### src/rtl/axi_ar_rr_sched.sv
// Read-address scheduler: round-robin AR arbitration with per-requester outstanding
// throttling, ID-prefix tagging, and combinational R routing by that prefix.
module axi_ar_rr_sched #(
  parameter int NumReq    = 4,
  parameter int IdWidth   = 4,
  parameter int AddrWidth = 32,
  parameter int DataWidth = 64,
  parameter int MaxTxns   = 8,
  localparam int SelW     = $clog2(NumReq),
  localparam int CntW     = $clog2(MaxTxns + 1)
) (
  input  logic                         clk_i,
  input  logic                         rst_i,
  input  logic [NumReq-1:0]            req_ar_valid_i,
  output logic [NumReq-1:0]            req_ar_ready_o,
  input  logic [NumReq*IdWidth-1:0]    req_ar_id_i,
  input  logic [NumReq*AddrWidth-1:0]  req_ar_addr_i,
  input  logic [NumReq*8-1:0]          req_ar_len_i,
  output logic                         mst_ar_valid_o,
  input  logic                         mst_ar_ready_i,
  output logic [IdWidth+SelW-1:0]      mst_ar_id_o,
  output logic [AddrWidth-1:0]         mst_ar_addr_o,
  output logic [7:0]                   mst_ar_len_o,
  input  logic                         mst_r_valid_i,
  output logic                         mst_r_ready_o,
  input  logic [IdWidth+SelW-1:0]      mst_r_id_i,
  input  logic [DataWidth-1:0]         mst_r_data_i,
  input  logic [1:0]                   mst_r_resp_i,
  input  logic                         mst_r_last_i,
  output logic [NumReq-1:0]            req_r_valid_o,
  input  logic [NumReq-1:0]            req_r_ready_i,
  output logic [IdWidth-1:0]           req_r_id_o,
  output logic [DataWidth-1:0]         req_r_data_o,
  output logic [1:0]                   req_r_resp_o,
  output logic                         req_r_last_o,
  output logic                         idle_o,
  output logic                         err_o
);

  typedef enum logic {ST_EMPTY, ST_FULL} ar_state_e;

  ar_state_e              state;
  logic [SelW-1:0]        ptr;
  logic [CntW-1:0]        cnt [NumReq];
  logic [IdWidth+SelW-1:0] ar_id_q;
  logic [AddrWidth-1:0]   ar_addr_q;
  logic [7:0]             ar_len_q;
  logic                   err_q;

  logic                   can_load;
  logic                   found;
  logic                   grant;
  logic [SelW-1:0]        win;
  logic [NumReq-1:0]      eligible;
  logic [IdWidth-1:0]     win_id;
  logic [AddrWidth-1:0]   win_addr;
  logic [7:0]             win_len;
  logic [SelW-1:0]        ptr_next;

  logic [SelW-1:0]        sel;
  logic                   sel_ok;
  logic                   sel_cnt_zero;
  logic                   r_ready;
  logic                   r_last_hs;
  logic                   cnt_busy;

  // Arbitration: first eligible index at or after ptr, wrapping at NumReq.
  always_comb begin
    int unsigned idx;
    can_load = (state == ST_EMPTY) || mst_ar_ready_i;
    for (int unsigned i = 0; i < NumReq; i++) begin
      eligible[i] = req_ar_valid_i[i] && (cnt[i] < CntW'(MaxTxns));
    end
    found = 1'b0;
    win   = '0;
    for (int unsigned k = 0; k < NumReq; k++) begin
      idx = {{(32-SelW){1'b0}}, ptr} + k;
      if (idx >= NumReq) idx = idx - NumReq;
      if (!found && eligible[idx]) begin
        found = 1'b1;
        win   = SelW'(idx);
      end
    end
    grant          = can_load && found;
    req_ar_ready_o = '0;
    win_id         = '0;
    win_addr       = '0;
    win_len        = '0;
    for (int unsigned i = 0; i < NumReq; i++) begin
      if (SelW'(i) == win) begin
        req_ar_ready_o[i] = grant;
        win_id            = req_ar_id_i[i*IdWidth +: IdWidth];
        win_addr          = req_ar_addr_i[i*AddrWidth +: AddrWidth];
        win_len           = req_ar_len_i[i*8 +: 8];
      end
    end
    ptr_next = (win == SelW'(NumReq - 1)) ? '0 : win + 1'b1;
  end

  // R routing; an unmatched prefix leaves ready high so the beat is dropped.
  always_comb begin
    sel           = mst_r_id_i[IdWidth+SelW-1:IdWidth];
    sel_ok        = 1'b0;
    sel_cnt_zero  = 1'b0;
    r_ready       = 1'b1;
    req_r_valid_o = '0;
    for (int unsigned i = 0; i < NumReq; i++) begin
      if (SelW'(i) == sel) begin
        sel_ok           = 1'b1;
        sel_cnt_zero     = (cnt[i] == '0);
        r_ready          = req_r_ready_i[i];
        req_r_valid_o[i] = mst_r_valid_i;
      end
    end
    r_last_hs = mst_r_valid_i && r_ready && mst_r_last_i;
    cnt_busy  = 1'b0;
    for (int unsigned i = 0; i < NumReq; i++) begin
      if (cnt[i] != '0) cnt_busy = 1'b1;
    end
  end

  always_ff @(posedge clk_i) begin
    if (rst_i) begin
      state     <= ST_EMPTY;
      ptr       <= '0;
      ar_id_q   <= '0;
      ar_addr_q <= '0;
      ar_len_q  <= '0;
      err_q     <= 1'b0;
      for (int unsigned i = 0; i < NumReq; i++) cnt[i] <= '0;
    end else begin
      if (grant) begin
        state     <= ST_FULL;
        ar_id_q   <= {win, win_id};
        ar_addr_q <= win_addr;
        ar_len_q  <= win_len;
        ptr       <= ptr_next;
      end else if (mst_ar_ready_i) begin
        state <= ST_EMPTY;
      end
      // A last beat against an empty counter is an error and does not decrement.
      for (int unsigned i = 0; i < NumReq; i++) begin
        if (grant && win == SelW'(i)) begin
          if (!(r_last_hs && sel == SelW'(i) && cnt[i] != '0)) cnt[i] <= cnt[i] + 1'b1;
        end else if (r_last_hs && sel == SelW'(i) && cnt[i] != '0) begin
          cnt[i] <= cnt[i] - 1'b1;
        end
      end
      if ((mst_r_valid_i && !sel_ok) || (r_last_hs && sel_ok && sel_cnt_zero)) err_q <= 1'b1;
    end
  end

  assign mst_ar_valid_o = (state == ST_FULL);
  assign mst_ar_id_o    = ar_id_q;
  assign mst_ar_addr_o  = ar_addr_q;
  assign mst_ar_len_o   = ar_len_q;
  assign mst_r_ready_o  = r_ready;
  assign req_r_id_o     = mst_r_id_i[IdWidth-1:0];
  assign req_r_data_o   = mst_r_data_i;
  assign req_r_resp_o   = mst_r_resp_i;
  assign req_r_last_o   = mst_r_last_i;
  assign idle_o         = (state == ST_EMPTY) && !cnt_busy;
  assign err_o          = err_q;

endmodule
### config.mk
export PLATFORM = asap7
export DESIGN_NAME = axi_ar_rr_sched
export DESIGN_NICKNAME = d
export VERILOG_FILES = /design/src/rtl/axi_ar_rr_sched.sv
export SDC_FILE = /design/constraint.sdc
export NUM_CORES = 1
export LEC_CHECK = 0
export BUFFER_PORTS_ARGS = -buffer_cell BUFx2_ASAP7_75t_R
export CAP_MARGIN = 20
export CORE_MARGIN = 2
export CORE_UTILIZATION = 41
export CORNER = BC
export CTS_CLUSTER_DIAMETER = 40
export CTS_CLUSTER_SIZE = 24
export DETAILED_ROUTE_END_ITERATION = 10
export PLACE_DENSITY = 0.79
export SLEW_MARGIN = 20
export SYNTH_ARGS = -nofsm -noshare
export SYNTH_HDL_FRONTEND = slang
export SYNTH_SLANG_ARGS = --single-unit
### constraint.sdc
# times in ps, capacitances in fF
create_clock -name clk_i -period 295 [get_ports clk_i]
set_input_delay 44.25 -clock clk_i [delete_from_list [all_inputs] [get_ports clk_i]]
set_output_delay 44.25 -clock clk_i [all_outputs]
set_load 0.5 [all_outputs]
==> impl_metrics.csv <==
group,metric,value,unit
timing,report.final.slew_viol_count,0,
global_routing,busiest_layer,"M2",
routing,wl_per_cell,2.75,um
finish,fin_nets,1113,
finish,syn2layout_area_growth,21.2,%
power,seqPwrFrac,32.5,%
power,p_leak,0.0576,uW
critical_path,critPathSlowestCell,"DFFHQNx2",
power,p_comb_share,40.7,%
critical_path,startpoint_type,"register",
global_routing,grt_pass1_vias,6704,
floorplan,die_area,316,um2
synthesis,yosys_warnings,1,
critical_path,crit_family,"simple AND/OR/NAND/NOR gates",
floorplan,initial_core_util,42.1,%
place,post-dp-hpwl,2.01,mm
finish,diodes,0,
floorplan,ios,390,
global_routing,grt_use_m4,3.87,%
routing,via_count,7654,
power,intPower,913,uW
critical_path,critPathArrivalTime,332,ps
timing,tightest_slew,172,ps
finish,drive_gt1_share,50.1,%
critical_path,crit_fanout,56,
place,place_congestion,0.566,
power,power_frac_clock,26.8,%
worst_hold_path,holdPathStages,2,
timing,final_hold_viol_count,0,
critical_path,cp.depth,7,
synthesis,synthesis.area,77.9,um2
critical_path,critical_path_class,"reg -> reg",
synthesis,syn_nets,957,
cts,htree_num_levels,3,
global_routing,grt_max_degree,64,
cts,cts_tree,"done",
timing,fin_crit_sh,97.2,%
synthesis,netlist_top_cells_area,"DFFHQNx1, OA211x2, BUFx2",
timing,fin_hold_ws,14.0,ps
cts,cts_root_buf,"BUFx4",
run_status,outcome,"finished, final reports clean",
floorplan,fp.dieH,17.8,um
critical_path,critPathMostFrequentCell,"AO221x1",
global_routing,grt_overflow,0,
routing,drc_errors,0,
global_routing,grt_use_m3,15.2,%
place,io_buffers,249,
routing,first_iter_violations,266,
critical_path,required,341,ps
floorplan,core,185,um2
synthesis,yosysTopAreaCell,"DFFHQNx1",
critical_path,max_stage_delay,55,ps
cts,cts.clk_slew.worst_paths,21,ps
power,power.total,1330,uW
cts,clk_latency,48,ps
floorplan,rows,50,
synthesis,yosys.area.top_type_share,24.7,%
cts,cts_made_buffers,9,
synthesis,syn-instance-count,693,
global_routing,grt_pass1_wl,3.83,mm
timing,relSlewSlack,46.2,%
synthesis,synthFlopType,"DFFHQNx1",
global_routing,grt_usage,9.41,%
synthesis,syn_area_per_cell,0.112,um2
timing,skew,4.63,ps
global_routing,grt_util_m2,20.3,%
critical_path,cp-end-kind,"register",
power,power_per_cell_area,14100,mW/mm2
power,p_sw,417,uW
routing,vias_per_cell,8.02,
critical_path,reg2reg_depth,7,
floorplan,die_x,17.8,um
cts,clock_path_buffers,2,
power,irDropWorstVdd,3.14,mV
finish,fin_cells,954,
timing,setup-violations-final,0,
synthesis,synthArstFlopShare,0,%
synthesis,synth_common_cells,"BUFx2, OA211x2, INVx1",
timing,fin_setup_tns,0,ps
cts,hold_buffers,0,
synthesis,yosys.cell_types.count,35,
routing,ant_nets,0,
synthesis,yosysMostFrequentCell,"BUFx2",
synthesis,ys_ff_latch,66,
worst_hold_path,hold_path_class,"in -> reg",
timing,rsz0062_at_grt,"false",
timing,fin_crit,287,ps
flow_run,maxCapViolCount,0,
routing,first_pass_iters,4,
synthesis,ys_seq_area_share,24.7,%
power,sw_frac_of_total,31.4,%
routing,wl,2.62,mm
place,dp.cells,935,
critical_path,path_buf_inv,1,
cts,cts_sinks,66,
timing,max_freq,3490,MHz
critical_path,path_cells,"NAND2x2 > AO221x1 > NOR3x1 > BUFx6f > AND2x2 > AO221x1 > OA211x2",
cell families (layout without fill, tap and decap cells):
logic type      Yosys count  in the layout  share of synthesized area [%]
buf+inv                 209            370                           16.9
fa+ha+maj                 3              3                          0.786
compound gates          233            233                           35.4
flops                    66             66                           24.7
simple gates            180            180                           21.8
xor+xnor                  2              2                          0.430
state kept, by name, summed over array words and instances (netlist names):
name / flops
ptr: 2
mst_ar_valid_o: 1
mst_ar_len_o: 8
mst_ar_id_o: 6
mst_ar_addr_o: 32
cnt: 16
err_o: 1
power by group through the flow:
stage               registers (uW)  clock network [uW]  logic (uW)
finish                         433                 356         542
global route                   435                 371         565
CTS                            433                 359         540
detailed placement             444                   0         538
global placement               444                   0         536
floorplan                      441                   0         421
metal layers:
metal,vias to the layer above,routed length [um]
M1,2769,-
M3,696,1030
M6,0,48
M4,263,357
M7,-,0
M5,66,302
M2,3860,881
repair_timing:
item | CTS | global route
endpoints found under the setup margin | 0 | 1
gates resized for setup | 0 | 2
setup buffers | 0 | 3
final timing paths:
| path | endpoint | start | slack, ps |
|---|---|---|---|
| worst max-delay path | mst_ar_addr_o[18] | cnt[3][3] | 8 |
| worst min-delay path | cnt[1][2] | rst_i | 14 |
| worst max register to register | mst_ar_addr_o[18] | cnt[3][3] | 8 |
| worst min register to register | err_o | err_o | 47 |
cell type report:
cell class,instances,area (um2)
clock buffers,15,2.45
fillers,1022,90.7
flip-flops and latches,66,19.3
repair buffers,276,20.7
multi-input cells,418,45.5
well taps,100,2.92
inverters,78,3.41
clock inverters,1,0.0729
cell usage in the layout, fill, tap and decap left out, types with 3 or more instances in the layout:
cell      count
BUFx2       250
OA211x2      96
INVx1        78
DFFHQNx1     63
NAND2x1      56
AND3x1       56
AO21x1       56
AO221x1      48
BUFx3        23
AND4x1       13
OA21x2       12
AND2x2       10
OR4x1        10
BUFx4         9
OR5x1         7
AND5x1        7
AOI21x1       7
OR3x1         6
NOR2x1        5
BUFx6f        4
OR2x2         3
NOR3x1        3
AO31x2        3
FAx1          3
DFFHQNx2      3
metrics by stage:
| step | setup slack (ps) | area, um2 | util [%] |
|---|---|---|---|
| floorplan | 0.833 | 78.0 | - |
| detailed placement | 6.34 | 91.6 | 49.5 |
| finish | 8.21 | 94.4 | 51.0 |
| CTS | 4.00 | 94.1 | 50.8 |
| global route | 1.07 | 94.4 | 51.0 |
| global placement | 9.33 | 91.6 | 49.5 |
No activity file was read; power rests on OpenSTA's default activity.
